**config.mk**
```make
export PLATFORM = ihp-sg13g2
export DESIGN_NAME = hamming_serial_rx
export DESIGN_NICKNAME = d
export VERILOG_FILES = /design/src/rtl/hamming_pkg.sv /design/src/rtl/hamming_secded_dec.sv /design/src/rtl/hamming_serial_rx.sv
export SDC_FILE = /design/constraint.sdc
export NUM_CORES = 1
export LEC_CHECK = 0
export BUFFER_PORTS_ARGS = -buffer_cell sg13g2_buf_4
export CAP_MARGIN = 20
export CORE_UTILIZATION = 50
export DETAILED_ROUTE_END_ITERATION = 12
export HOLD_SLACK_MARGIN = 0.15
export PLACE_DENSITY = 0.72
export SLEW_MARGIN = 20
export SYNTH_ARGS = -nofsm -noshare
export SYNTH_HDL_FRONTEND = slang
export SYNTH_HIERARCHICAL = 1
export SYNTH_SLANG_ARGS = --single-unit
```
**constraint.sdc**
```tcl
create_clock -name clk -period 4 [get_ports clk]
set_clock_uncertainty 0.05 [all_clocks]
set_input_delay 0.4 -clock clk [delete_from_list [all_inputs] [get_ports clk]]
set_output_delay 0.4 -clock clk [all_outputs]
set_load 0.05 [all_outputs]
```
**src/rtl/hamming_pkg.sv**
```systemverilog
// Shared definitions for the serial SECDED Hamming receiver: error classes,
// codeword bit positions and receiver FSM state encoding.
package hamming_pkg;

    localparam logic [1:0] ERR_NONE   = 2'b00;
    localparam logic [1:0] ERR_CORR   = 2'b01;
    localparam logic [1:0] ERR_UNCORR = 2'b10;

    localparam int unsigned CODE_W = 8;

    // Codeword bit positions; POS_P0 is overall even parity over code[7:1].
    localparam int unsigned POS_P0 = 0;
    localparam int unsigned POS_P1 = 1;
    localparam int unsigned POS_P2 = 2;
    localparam int unsigned POS_D0 = 3;
    localparam int unsigned POS_P4 = 4;
    localparam int unsigned POS_D1 = 5;
    localparam int unsigned POS_D2 = 6;
    localparam int unsigned POS_D3 = 7;

    typedef enum logic [1:0] {
        IDLE = 2'd0,
        DATA = 2'd1,
        STOP = 2'd2
    } rx_state_t;

endpackage

```
**src/rtl/hamming_secded_dec.sv**
```systemverilog
// Combinational SECDED decoder for the 8-bit extended Hamming(7,4) codeword.
// Produces corrected data, the 3-bit syndrome and the error class.
module hamming_secded_dec
    import hamming_pkg::*;
(
    input  logic [CODE_W-1:0] code_i,
    output logic [3:0]        data_o,
    output logic [2:0]        syndrome_o,
    output logic [1:0]        err_o
);

    logic [2:0]        syn;
    logic              parity;
    logic [CODE_W-1:0] fixed;

    always_comb begin
        syn[2] = code_i[POS_P4] ^ code_i[POS_D1] ^ code_i[POS_D2] ^ code_i[POS_D3];
        syn[1] = code_i[POS_P2] ^ code_i[POS_D0] ^ code_i[POS_D2] ^ code_i[POS_D3];
        syn[0] = code_i[POS_P1] ^ code_i[POS_D0] ^ code_i[POS_D1] ^ code_i[POS_D3];
        parity = ^code_i;
    end

    // A zero syndrome with odd parity indexes bit 0, i.e. the overall parity bit.
    always_comb begin
        fixed = code_i;
        err_o = ERR_NONE;
        if (parity) begin
            fixed = code_i ^ (8'd1 << syn);
            err_o = ERR_CORR;
        end else if (syn != 3'd0) begin
            err_o = ERR_UNCORR;
        end
    end

    always_comb begin
        syndrome_o = syn;
        data_o     = {fixed[POS_D3], fixed[POS_D2], fixed[POS_D1], fixed[POS_D0]};
    end

endmodule

```
**src/rtl/hamming_serial_rx.sv**
```systemverilog
// Serial SECDED Hamming receiver: frames start/8 code bits/stop, decodes,
// holds the result under valid/ready and keeps saturating error counters.
module hamming_serial_rx
    import hamming_pkg::*;
#(
    parameter int unsigned CNT_W = 8
) (
    input  logic             clk,
    input  logic             rst,
    input  logic             rx_bit,
    input  logic             rx_bit_valid,
    output logic             out_valid,
    input  logic             out_ready,
    output logic [3:0]       out_data,
    output logic [2:0]       out_syndrome,
    output logic [1:0]       out_err,
    output logic             frame_err,
    output logic             overflow,
    output logic [CNT_W-1:0] corr_cnt,
    output logic [CNT_W-1:0] uncorr_cnt
);

    rx_state_t         state_q, state_d;
    logic [2:0]        bit_cnt_q, bit_cnt_d;
    logic [CODE_W-1:0] shreg_q, shreg_d;

    logic              start_det, shift_en, stop_ok, stop_bad;

    logic              out_valid_q, out_valid_d;
    logic [3:0]        out_data_q, out_data_d;
    logic [2:0]        out_syn_q, out_syn_d;
    logic [1:0]        out_err_q, out_err_d;
    logic              frame_err_q, frame_err_d;
    logic              overflow_q, overflow_d;
    logic [CNT_W-1:0]  corr_cnt_q, corr_cnt_d;
    logic [CNT_W-1:0]  uncorr_cnt_q, uncorr_cnt_d;

    logic [3:0]        dec_data;
    logic [2:0]        dec_syn;
    logic [1:0]        dec_err;
    logic              load, drop;

    hamming_secded_dec u_dec (
        .code_i     (shreg_q),
        .data_o     (dec_data),
        .syndrome_o (dec_syn),
        .err_o      (dec_err)
    );

    always_ff @(posedge clk) begin
        if (rst) begin
            state_q <= IDLE;
        end else begin
            state_q <= state_d;
        end
    end

    always_comb begin
        state_d = state_q;
        case (state_q)
            IDLE:    if (rx_bit_valid && !rx_bit) state_d = DATA;
            DATA:    if (rx_bit_valid && bit_cnt_q == 3'd7) state_d = STOP;
            STOP:    if (rx_bit_valid) state_d = IDLE;
            default: state_d = IDLE;
        endcase
    end

    always_comb begin
        start_det = (state_q == IDLE) && rx_bit_valid && !rx_bit;
        shift_en  = (state_q == DATA) && rx_bit_valid;
        stop_ok   = (state_q == STOP) && rx_bit_valid && rx_bit;
        stop_bad  = (state_q == STOP) && rx_bit_valid && !rx_bit;
    end

    always_comb begin
        bit_cnt_d = bit_cnt_q;
        shreg_d   = shreg_q;
        if (start_det) begin
            bit_cnt_d = 3'd0;
        end else if (shift_en) begin
            bit_cnt_d = bit_cnt_q + 3'd1;
            shreg_d   = {shreg_q[CODE_W-2:0], rx_bit};
        end
    end

    always_ff @(posedge clk) begin
        if (rst) begin
            bit_cnt_q <= '0;
            shreg_q   <= '0;
        end else begin
            bit_cnt_q <= bit_cnt_d;
            shreg_q   <= shreg_d;
        end
    end

    // A held result is replaced only if the consumer takes it in the same cycle.
    always_comb begin
        load = stop_ok && (!out_valid_q || out_ready);
        drop = stop_ok && out_valid_q && !out_ready;
    end

    always_comb begin
        out_valid_d  = out_valid_q;
        out_data_d   = out_data_q;
        out_syn_d    = out_syn_q;
        out_err_d    = out_err_q;
        corr_cnt_d   = corr_cnt_q;
        uncorr_cnt_d = uncorr_cnt_q;
        frame_err_d  = stop_bad;
        overflow_d   = overflow_q || drop;
        if (load) begin
            out_valid_d = 1'b1;
            out_data_d  = dec_data;
            out_syn_d   = dec_syn;
            out_err_d   = dec_err;
            if (dec_err == ERR_CORR && corr_cnt_q != '1) begin
                corr_cnt_d = corr_cnt_q + CNT_W'(1);
            end
            if (dec_err == ERR_UNCORR && uncorr_cnt_q != '1) begin
                uncorr_cnt_d = uncorr_cnt_q + CNT_W'(1);
            end
        end else if (out_ready) begin
            out_valid_d = 1'b0;
        end
    end

    always_ff @(posedge clk) begin
        if (rst) begin
            out_valid_q  <= 1'b0;
            out_data_q   <= '0;
            out_syn_q    <= '0;
            out_err_q    <= ERR_NONE;
            frame_err_q  <= 1'b0;
            overflow_q   <= 1'b0;
            corr_cnt_q   <= '0;
            uncorr_cnt_q <= '0;
        end else begin
            out_valid_q  <= out_valid_d;
            out_data_q   <= out_data_d;
            out_syn_q    <= out_syn_d;
            out_err_q    <= out_err_d;
            frame_err_q  <= frame_err_d;
            overflow_q   <= overflow_d;
            corr_cnt_q   <= corr_cnt_d;
            uncorr_cnt_q <= uncorr_cnt_d;
        end
    end

    always_comb begin
        out_valid    = out_valid_q;
        out_data     = out_data_q;
        out_syndrome = out_syn_q;
        out_err      = out_err_q;
        frame_err    = frame_err_q;
        overflow     = overflow_q;
        corr_cnt     = corr_cnt_q;
        uncorr_cnt   = uncorr_cnt_q;
    end

endmodule

```
-- Word-level counts from Yosys, hierarchy flattened
Index checks and enable logic that the tools add are counted.
- register bits: 41
- bits of input ports: 5
- output and inout port bits: 28
- add/sub/neg operators: 3
- eq/ne operators: 10
- shift-type cells: 1
- multiplexer cells: 9
- bitwise logic cells: 11
- reduce and logical (&&, ||, !) cells: 27
- operators with widths (kind ; number):
    $add A8 B1 Y8 const B ; 2
    $ne A8 B8 Y1 const B ; 2
    $logic_and A1 B1 Y1 ; 13
    $mux W2 ; 5
    $xor A1 B1 Y1 ; 9
    $mux W8 ; 1
    $reduce_xor A8 Y1 ; 1
    $shl A1 B3 Y8 const A ; 1
    $xor A8 B8 Y8 ; 1
    $ne A2 B2 Y1 const B ; 3
    $pmux W2 S3 ; 1
    $reduce_and A2 Y1 ; 3
    $eq A2 B1 Y1 const B ; 2
    $eq A2 B2 Y1 const B ; 2
    $add A3 B1 Y3 const B ; 1
    $eq A3 B3 Y1 const B ; 1
    $logic_not A1 Y1 ; 3
    $reduce_and A3 Y1 ; 1
    $reduce_bool A3 Y1 ; 1
    $logic_not A2 Y1 ; 1
    $logic_or A1 B1 Y1 ; 2
    $mux W1 ; 2
    $reduce_bool A2 Y1 ; 1
    $reduce_or A2 Y1 ; 1
    $not A1 Y1 ; 1

-- Longest topological paths before layout
Gate-level depths: netlist of the first run.
- depth after elaboration: 9
- gate-level depth with buffers: 9
- mapped depth without buffers: 8

-- Hierarchy
Netlist of the first run, hierarchy kept.
- by module, submodules not included (module ; instances ; cells each ; area an instance (sq um) ; sequential area each (sq um)):
    hamming_serial_rx ; 1 ; 225 ; 3706.8 ; 2008.5
    hamming_secded_dec ; 1 ; 26 ; 342.9 ; 0.0

-- Worst setup path before layout of the first run
Ideal clock, no wire load.
- path kind: flip-flop to flip-flop
- from: reg shreg_q[3]
- to: reg corr_cnt_q[3] (netlist: corr_cnt[3])
- setup time: 0.122 ns
- data arrival time: 1.601 ns
- setup slack: 2.227 ns
- stages on the path, launching flop included: 9
- buffers on the path: 1
- period minus slack after synthesis: 1.773 ns
- cell sequence: dfrbpq_1 xor2_1 xnor2_1 xnor2_1 buf_1 nor2b_1 nand4_1 nor4_2 mux2_1
- RTL lines (item ; RTL line ; source):
    start, declared ; hamming_serial_rx.sv:25 ; logic [CODE_W-1:0] shreg_q, shreg_d;
    start signal, assigned ; hamming_serial_rx.sv:92 ; shreg_q <= shreg_d;
    $reduce_xor A8 Y1 ; hamming_secded_dec.sv:20 ; parity = ^code_i;
    via u_dec.parity ; hamming_secded_dec.sv:13 ; logic parity;
    $mux W2 ; hamming_secded_dec.sv:27 ; if (parity) begin
    via dec_err[0] ; hamming_serial_rx.sv:40 ; logic [1:0] dec_err;
    $eq A2 B1 Y1 ; hamming_serial_rx.sv:116 ; if (dec_err == ERR_CORR && corr_cnt_q != '1) begin
    $logic_and A1 B1 Y1 ; hamming_serial_rx.sv:116 ;
    $reduce_and A2 Y1 (no line) ; -- ;
    end signal, assigned ; hamming_serial_rx.sv:144 ; corr_cnt_q <= corr_cnt_d;
    end, declared ; hamming_serial_rx.sv:35 ; logic [CNT_W-1:0] corr_cnt_q, corr_cnt_d;
The timed path passes the listed nets, and every way through them passes these cells.
A chain may end at the register's enable or synchronous reset.

-- Worst setup path in the final report of the first run
- from: reg shreg_q[3]
- to: reg uncorr_cnt_q[3] (netlist: uncorr_cnt[3])
- word-level cells in the longest chain between the ends: 9
- ends and longest elaborated chain (item ; RTL line ; source):
    $xor A1 B1 Y1, on equally long branches (3 in a row) ; hamming_secded_dec.sv:19, hamming_secded_dec.sv:18 ;
    $reduce_bool A3 Y1 ; hamming_secded_dec.sv:30 ; end else if (syn != 3'd0) begin
    $mux W2 ; hamming_secded_dec.sv:30 ;
    $mux W2 * ; hamming_secded_dec.sv:27 ;
    via dec_err[1] ; hamming_serial_rx.sv:40 ;
    $eq A2 B2 Y1 * ; hamming_serial_rx.sv:119 ; if (dec_err == ERR_UNCORR && uncorr_cnt_q != '1) begin
    $logic_and A1 B1 Y1 * ; hamming_serial_rx.sv:119 ;
    $reduce_and A2 Y1 (no line) * ; -- ;
    end signal, assigned ; hamming_serial_rx.sv:145 ; uncorr_cnt_q <= uncorr_cnt_d;
    end, declared ; hamming_serial_rx.sv:36 ; logic [CNT_W-1:0] uncorr_cnt_q, uncorr_cnt_d;
Mark *: on every way through the listed nets, which the timed path passes. The rest lies on a longest branch.

==> results.cfg, run 1 <==
[placed_design]
gp_congestion = 0.472
place_inst = 321
portBuffers = 32
dp_hpwl_mm = 4.86

[clock_tree]
cts_hold_buf = 0
clk_pin_slew_ps = 40
insertion_delay_ps = 220
cts_tree = built
cts_resized = 0
cts.sinks = 41
numCtsBuffers = 9
root_buffer = buf_4
htreeDepth = 3
cts_buffer_depth = 2
post-cts-setup-buffer-count = 0

[sta]
setup_viol = 0
slew_viol_final = 0
fin_crit_sh_pct = 51.0
period_needed_ps = 2040
drv_fanout = 0
rsz0062_at_grt = no
fmaxAchievable_mhz = 490
worst_pin_slew_ps = 397
finalSetupTns_ps = 0
relSlewSlack_pct = 84.2
finalHoldViolations = 0

[setup_path]
cp.required_ps = 4060
end_kind = register
cp-start-kind = register
cp_max_fo = 8
critPathArrivalTime_ps = 2100
worstSetupPathType = reg -> reg

[yosys]
yosysSeqAreaShare_pct = 49.6
synth_cell_types = 29
yosys_warnings = 4
syn-instance-count = 251
synth_area_sq_mm = 0.00405
ys_ff_latch = 41
syn_area_per_cell_sq_um = 16.1

[power_and_ir_drop]
power.leakage_nw = 195
pwr-share-comb_pct = 2.8
p_sw_share_pct = 14.5
power_switching_uw = 110
intPower_uw = 649
powerDensity_mw_per_mm2 = 153
pwr-share-clk_pct = 24.0
ir_drop_uv = 1990
seqPwrFrac_pct = 73.2

[detailed_routing]
drc_errors = 0
vias = 1802
wl_per_cell_um = 18.3
drt-total-wl_mm = 6.17
first_pass_iters = 4
ant_nets = 0
routed_via_density = 5.35
dr.first_iter.drc_count = 79

[global_routing]
grt-ovfl-total = 0
grt_pass1_wl_mm = 10.5
grt_pass1_vias = 1851
antenna_found_initial = 0
grt_usage_pct = 5.93
grt_max_degree = 9

[layout]
fillers = 417
diodes = 0
area_growth_pct = 22.4
drive_gt1_share_pct = 14.2
nNetsFinal = 337
final_cells = 337

[floorplanning]
start_util_pct = 52.2
die_y_um = 125
coreArea_sq_mm = 0.00776
num_tap_cells = 0
io_pins = 33
die_x_um = 125
die_area_sq_mm = 0.0156
rows = 23

[worst_hold_path]
hold_path_class = reg -> reg

[run_status]
status = complete, no violations

[job]
cap_violations = 0
[synthesized netlist by cell type]
cell type  number  share of area, %
buf_2           1              0.22
and2_1          5               1.1
nor3_1         15               3.4
nor2b_2         1              0.31
nand3b_1        1              0.31
mux2_1         10               4.5
mux2_2          1              0.49
xor2_1          5               1.8
nand4_1         9               2.4
a21oi_1        28               6.3
nor4_2          4               2.2
and4_1          4               1.4
dfrbpq_1       41                50
or3_1           2              0.63
buf_1          11               2.0
nor4_1          5               1.3
nor2_1         17               3.0
and3_1          1              0.31
nand2b_1        2              0.45
tiehi           1              0.18
xnor2_1        13               4.7
inv_1          17               2.3
nand2_1        38               6.8
o21ai_1         2              0.45
nor2b_1        10               2.2
nand3_1         4              0.90
a22oi_1         1              0.27
a21o_1          1              0.31
inv_2           1              0.18
[registers in the layout, indices dropped and copies added, names as in the netlist]
| register | flops |
|---|---|
| frame_err | 1 |
| out_err | 2 |
| uncorr_cnt | 8 |
| shreg_q | 8 |
| out_data | 4 |
| bit_cnt_q | 3 |
| overflow | 1 |
| out_syndrome | 3 |
| state_q | 2 |
| corr_cnt | 8 |
| out_valid | 1 |
[final cells by class]
cell class / instances / area (sq um) / area share, %
inverter: 18 / 99.8 / 2.01
tie: 41 / 298 / 6.00
clock buffer: 9 / 131 / 2.64
timing repair buffer: 42 / 537 / 10.8
clock inverter: 7 / 38.1 / 0.769
multi-input combinational: 179 / 1850 / 37.2
sequential: 41 / 2010 / 40.5
[logic make-up (layout without fill, tap and decap cells)]
group           after synthesis  count (layout)  synth area share [%]
other cells                   1              41                 0.179
xor+xnor                     18              18                  6.45
simple gates                118             118                  26.8
compound gates               32              32                  7.30
mux                          11              11                  4.97
flops                        41              41                  49.6
buf+inv                      30              76                  4.66
[through the flow]
| stage | setup WS, ps | power, mW | hold slack [ps] | instance area, sq um | util [%] |
|---|---|---|---|---|---|
| 6_report | 1960 | 0.759 | 250 | 4960 | 63.9 |
| 5_1_grt | 1810 | 0.785 | 273 | 4960 | 63.9 |
| 4_1_cts | 1970 | 0.765 | 256 | 4960 | 63.9 |
| 3_5_place_dp | 1990 | 0.584 | 244 | 4790 | 61.7 |
| 3_3_place_gp | 2070 | 0.584 | 237 | 4790 | 61.7 |
| 2_1_floorplan | 2230 | 0.578 | 234 | 4340 | - |
[metal layers]
| metal | up-vias | routed length (um) | global-route usage (%) |
|---|---|---|---|
| Metal1 | 1009 | - | - |
| Metal2 | 777 | 3510 | 16.0 |
| Metal3 | 16 | 2580 | 8.70 |
| Metal4 | 0 | 77 | 0 |
| Metal5 | - | 0 | 0 |
[final timing paths]
path	end	start	slack, ps	cells past startpoint
worst max register to register	uncorr_cnt[3]$_SDFFE_PP0P_	shreg_q[3]$_SDFFE_PP0P_	1960	7
worst max-delay path	uncorr_cnt[3]$_SDFFE_PP0P_	shreg_q[3]$_SDFFE_PP0P_	1960	7
worst min register to register	out_data[2]$_SDFFE_PP0P_	out_data[2]$_SDFFE_PP0P_	250	2
worst min-delay path	out_data[2]$_SDFFE_PP0P_	out_data[2]$_SDFFE_PP0P_	250	2
[critical path, stage by stage, from the launching register on]
cell and delay, ps:
dfrbpq_1 260, xor2_1 190, xnor2_1 280, mux2_2 200, nor2b_1 130, nand4_1 370
nor4_1 230, mux2_1 210
[cell usage in the layout (no fill, tap or decap), types with 9 or more instances in the layout]
master,instances
buf_4,41
nor2_1,17
a21oi_1,28
tiehi,41
nor2b_1,10
nor3_1,15
xnor2_1,13
nand4_1,9
dfrbpq_1,41
buf_1,10
mux2_1,10
inv_1,24
nand2_1,38
[power by group through the flow]
stage	Sequential (mW)	Clock, mW	Combinational [mW]
floorplan	0.563	0	0.0152
global placement	0.563	0	0.0208
detailed placement	0.563	0	0.0210
CTS	0.555	0.189	0.0210
global route	0.555	0.205	0.0251
finish	0.556	0.182	0.0216
Note: power is estimated with default switching activity, not from simulation.
==> run 2, diff against run 1 <==
Settings changed: PLACE_DENSITY 0.72 to 0.75.
Clock period 4 ns to 1.7 ns, I/O delays scaled along.
==> run 2 against run 1 <==
Net effect: the flow now finishes with violations (negative setup slack); routed wire length increased by 6.5%; first-iteration DRC count decreased by 20%; critical path type unchanged; hold slack got worse by 64 ps; combinational power increased to 2.6 times the previous value.
==> results.cfg, run 2 (synthesis gave the netlist of run 1 again) <==
[setup_path]
crit_buf_inv = 1
cp_max_fo = 7
crit_path_top_delay_cell = dfrbpq_2
critical_path.top_delay_family = simple AND/OR/NAND/NOR gates
end_kind = register
crit_chain = xor2_1 -> xnor2_1 -> a21oi_1 -> mux2_2 -> nor2b_2 -> nand4_1 -> buf_2 -> nor4_2 -> mux2_1
ff2ff_setup_slack_ps = -0.8
critPathArrivalTime_ps = 1770
cpPeakStageDelay_ps = 210
cp.required_ps = 1770
worstSetupPathType = reg -> reg
cp-start-kind = register

[sta]
fin_crit_sh_pct = 100
rsz0062_at_grt = yes
relSlewSlack_pct = 86.7
setup_viol = 1
drv_fanout = 0
worst_pin_slew_ps = 333
fmaxAchievable_mhz = 588
setup_slack_ps = -0.789
finalHoldViolations = 0
period_needed_ps = 1700
slew_viol_final = 0
whs_ps = 187

[detailed_routing]
wl_per_cell_um = 18.2
metal2_length_mm = 3.77
routed_via_density = 5.31
wl_metal3_mm = 2.65
dr.first_iter.drc_count = 63
drc_errors = 0
drt-total-wl_mm = 6.58
metal4_length_um = 156
first_pass_iters = 4
vias = 1918
ant_nets = 0

[global_routing]
grt-ovfl-total = 0
grt_usage_pct = 5.94
grt_busiest_layer = Metal2
use_metal3_pct = 8.38
grt_pass1_vias = 1822
metal4_usage_pct = 0
grt_max_degree = 9
grt_pass1_wl_mm = 10.5
gr-usage-metal2_pct = 16.4
antenna_found_initial = 0

[clock_tree]
htreeDepth = 3
root_buffer = buf_4
insertion_delay_ps = 230
numCtsBuffers = 9
cts_tree = built
clk_pin_slew_ps = 50
cts.sinks = 41
cts_buffer_depth = 2

[layout]
drive_gt1_share_pct = 17.2
layout_common_cells = tiehi (41), buf_4 (41), nand2_1 (38)
final_util_pct = 67.5
finalInstanceArea_sq_mm = 0.00524
area_growth_pct = 29.3
diodes = 0
fillers = 388
nNetsFinal = 361

[floorplanning]
die_area_sq_mm = 0.0156
die_y_um = 125
io_pins = 33
start_util_pct = 52.2
rows = 23
num_tap_cells = 0
die_x_um = 125
coreArea_sq_mm = 0.00776

[placed_design]
gp_congestion = 0.471
dp_slack_ps = -20.1
portBuffers = 32
dpl_cell_area_sq_mm = 0.00483
dp_hpwl_mm = 4.88

[power_and_ir_drop]
ir_drop_uv = 3750
powerDensity_mw_per_mm2 = 344
power.leakage_nw = 185
p_total_mw = 1.80

[job]
cap_violations = 0

[run_status]
status = complete, but fails checks
violations = negative setup slack

[worst_hold_path]
hold_path_class = in -> reg
[run 2: repair_timing]
item | in CTS | in global routing
pin swaps | 0 | 8
hold endpoints to repair | 7 | 0
setup buffers | 0 | 14
resized for setup | 2 | 9
hold buffers | 5 | 0
endpoints found under the setup margin | 1 | 11
[run 2: metal layers]
layer	part of all wire, %	up-vias
Metal3	40	39
Metal4	2.4	0
Metal2	57	823
Metal1	-	1056
Metal5	0	-
[run 2: report_power, final]
group          internal, mW  switching (mW)  total (mW)
combinational        0.0192          0.0375      0.0567
clock                 0.207           0.232       0.439
sequential             1.31         0.00258        1.31
total                  1.53           0.272        1.80
[run 2: area by class of cell]
cell class	count	area [sq um]	area share (%)
Clock buffer	9	131	2.49
Multi-Input combinational cell	179	1890	36.1
Inverter	18	99.8	1.91
Timing Repair Buffer	66	760	14.5
Sequential cell	41	2020	38.5
Clock inverter	7	38.1	0.728
Tie cell	41	298	5.68
[run 2: worst paths after layout]
check                     startpoint                    endpoint  cells past startpoint
min                        out_ready         overflow$_SDFF_PP0_                      4
max          shreg_q[3]$_SDFFE_PP0P_  uncorr_cnt[3]$_SDFFE_PP0P_                      9
min reg2reg      overflow$_SDFF_PP0_         overflow$_SDFF_PP0_                      2
max reg2reg  shreg_q[3]$_SDFFE_PP0P_  uncorr_cnt[3]$_SDFFE_PP0P_                      9
[run 2: per-stage QoR]
| stage | setup TNS (ps) | instances |
|---|---|---|
| 6_report | -0.789 | 361 |
| 3_5_place_dp | -20.1 | 326 |
| 5_1_grt | -302 | 361 |
| 3_3_place_gp | 0 | 326 |
| 4_1_cts | 0 | 347 |
| 2_1_floorplan | 0 | 291 |
[run 2: worst min-delay path: cells and delay by family]
kind | cells | cell delay (ps)
simple gates | 2 | 130
buf+inv | 1 | 70
compound gates | 1 | 60
==> run 3, diff against run 2 <==
Settings changed: CAP_MARGIN 20 to 10, PLACE_DENSITY 0.75 to 0.78.
==> run 3 against run 2 <==
Net effect: the flow now finishes without violations; hold slack improved by 59 ps; sequential share of layout area decreased by 0.27 points; first-iteration DRC count increased by 49%; maximum frequency increased by 1.1%; critical path depth unchanged; clock-buffer cell count unchanged; utilization increased by 0.42 points; combinational power increased by 4.9%; power decreased by 0.33%; via count decreased by 1.7%; critical path type unchanged.
==> results.cfg, run 3 (synthesis gave the netlist of run 1 again) <==
[sta]
slew_viol_final = 0
drv_fanout = 0
period_needed_ps = 1680
worst_pin_slew_ps = 354
setup_viol = 0
finalSetupTns_ps = 0
finalHoldViolations = 0
relSlewSlack_pct = 85.9
rsz0062_at_grt = yes
fin_crit_sh_pct = 98.9
fmaxAchievable_mhz = 595

[layout]
layout_commonest_cell = buf_4
drive_gt1_share_pct = 19.3
nNetsFinal = 357
finalInstanceArea_sq_mm = 0.00527
layout_common_cells = buf_4 (42), tiehi (41), nand2_1 (38)
area_growth_pct = 30.1
diodes = 0

[setup_path]
critPathArrivalTime_ps = 1740
cp_max_fo = 6
cp.required_ps = 1760
worstSetupPathType = reg -> reg
cp-start-kind = register
end_kind = register
reg2reg_depth = 9

[clock_tree]
cts_tree = built
cts_buffer_depth = 2
numCtsBuffers = 9
root_buffer = buf_4
insertion_delay_ps = 230
htreeDepth = 3
cts.sinks = 41
clk_pin_slew_ps = 40

[floorplanning]
coreArea_sq_mm = 0.00776
io_pins = 33
die_area_sq_mm = 0.0156
rows = 23
num_tap_cells = 0
die_x_um = 125
start_util_pct = 52.2
die_y_um = 125

[detailed_routing]
wl_per_cell_um = 18.4
drc_errors = 0
routed_via_density = 5.28
dr.first_iter.drc_count = 94
vias = 1885
ant_nets = 0
drt-total-wl_mm = 6.58
first_pass_iters = 4

[global_routing]
antenna_found_initial = 0
grt-ovfl-total = 0
grt_pass1_vias = 1821
grt_usage_pct = 5.98
grt_max_degree = 9
grt_pass1_wl_mm = 10.5

[placed_design]
portBuffers = 32
dp_hpwl_mm = 4.96
gp_congestion = 0.463
dpl_cell_area_sq_mm = 0.00485

[worst_hold_path]
whs_path_depth = 2
hold_path_class = reg -> reg

[power_and_ir_drop]
power.leakage_nw = 181
ir_drop_uv = 3160
powerDensity_mw_per_mm2 = 341

[job]
cap_violations = 0

[run_status]
status = complete, no violations
[run 3: per-layer routing]
metal / track usage [%] / vias to the layer above / routed length, um
Metal4: 0 / 0 / 96
Metal3: 8.40 / 21 / 2560
Metal2: 16.6 / 819 / 3920
Metal1: - / 1045 / -
Metal5: 0 / - / 0
[run 3: area by class of cell]
class	instances	area [sq um]
Tie cell	41	298
Clock buffer	9	131
Fill cell	397	2490
Inverter	18	99.8
Multi-Input combinational cell	179	1930
Sequential cell	41	2020
Clock inverter	7	38.1
Timing Repair Buffer	62	757
[run 3: critical path, cell delays in order, from the launching register on]
cell      delay (ps)
dfrbpq_2         220
xnor2_1          150
xnor2_1          200
buf_1            120
mux2_2           200
nor2b_2           60
nand4_1          110
buf_2            140
nor4_2           140
mux2_1           180
[run 3: power breakdown]
group / internal, mW / total [mW] / switching (mW)
sequential: 1.31 / 1.31 / 0.00247
clock: 0.207 / 0.430 / 0.223
combinational: 0.0214 / 0.0595 / 0.0380
[run 3: worst paths after layout]
kind	startpoint	endpoint	slack (ps)
max	shreg_q[5]$_SDFFE_PP0P_	corr_cnt[3]$_SDFFE_PP0P_	20
min	overflow$_SDFF_PP0_	overflow$_SDFF_PP0_	250
max reg2reg	shreg_q[5]$_SDFFE_PP0P_	corr_cnt[3]$_SDFFE_PP0P_	20
min reg2reg	overflow$_SDFF_PP0_	overflow$_SDFF_PP0_	250
[run 3: through the flow]
stage	setup slack [ps]	utilization [%]	std cells	power (mW)	hold WS, ps
floorplan	1.66	-	291	1.36	181
global placement	108	62.5	327	1.37	233
detailed placement	57.1	62.5	327	1.38	236
CTS	37.4	65.7	348	1.81	248
global route	-68.7	67.9	357	1.87	276
finish	18.2	67.9	357	1.80	246
[run 3: repair_timing]
| item | in CTS | in global routing |
|---|---|---|
| hold buffers | 5 | 0 |
| endpoints found under the hold margin | 6 | 0 |
| setup endpoints to repair | 0 | 12 |
| setup buffers | 0 | 9 |
| gates resized for setup | 0 | 16 |
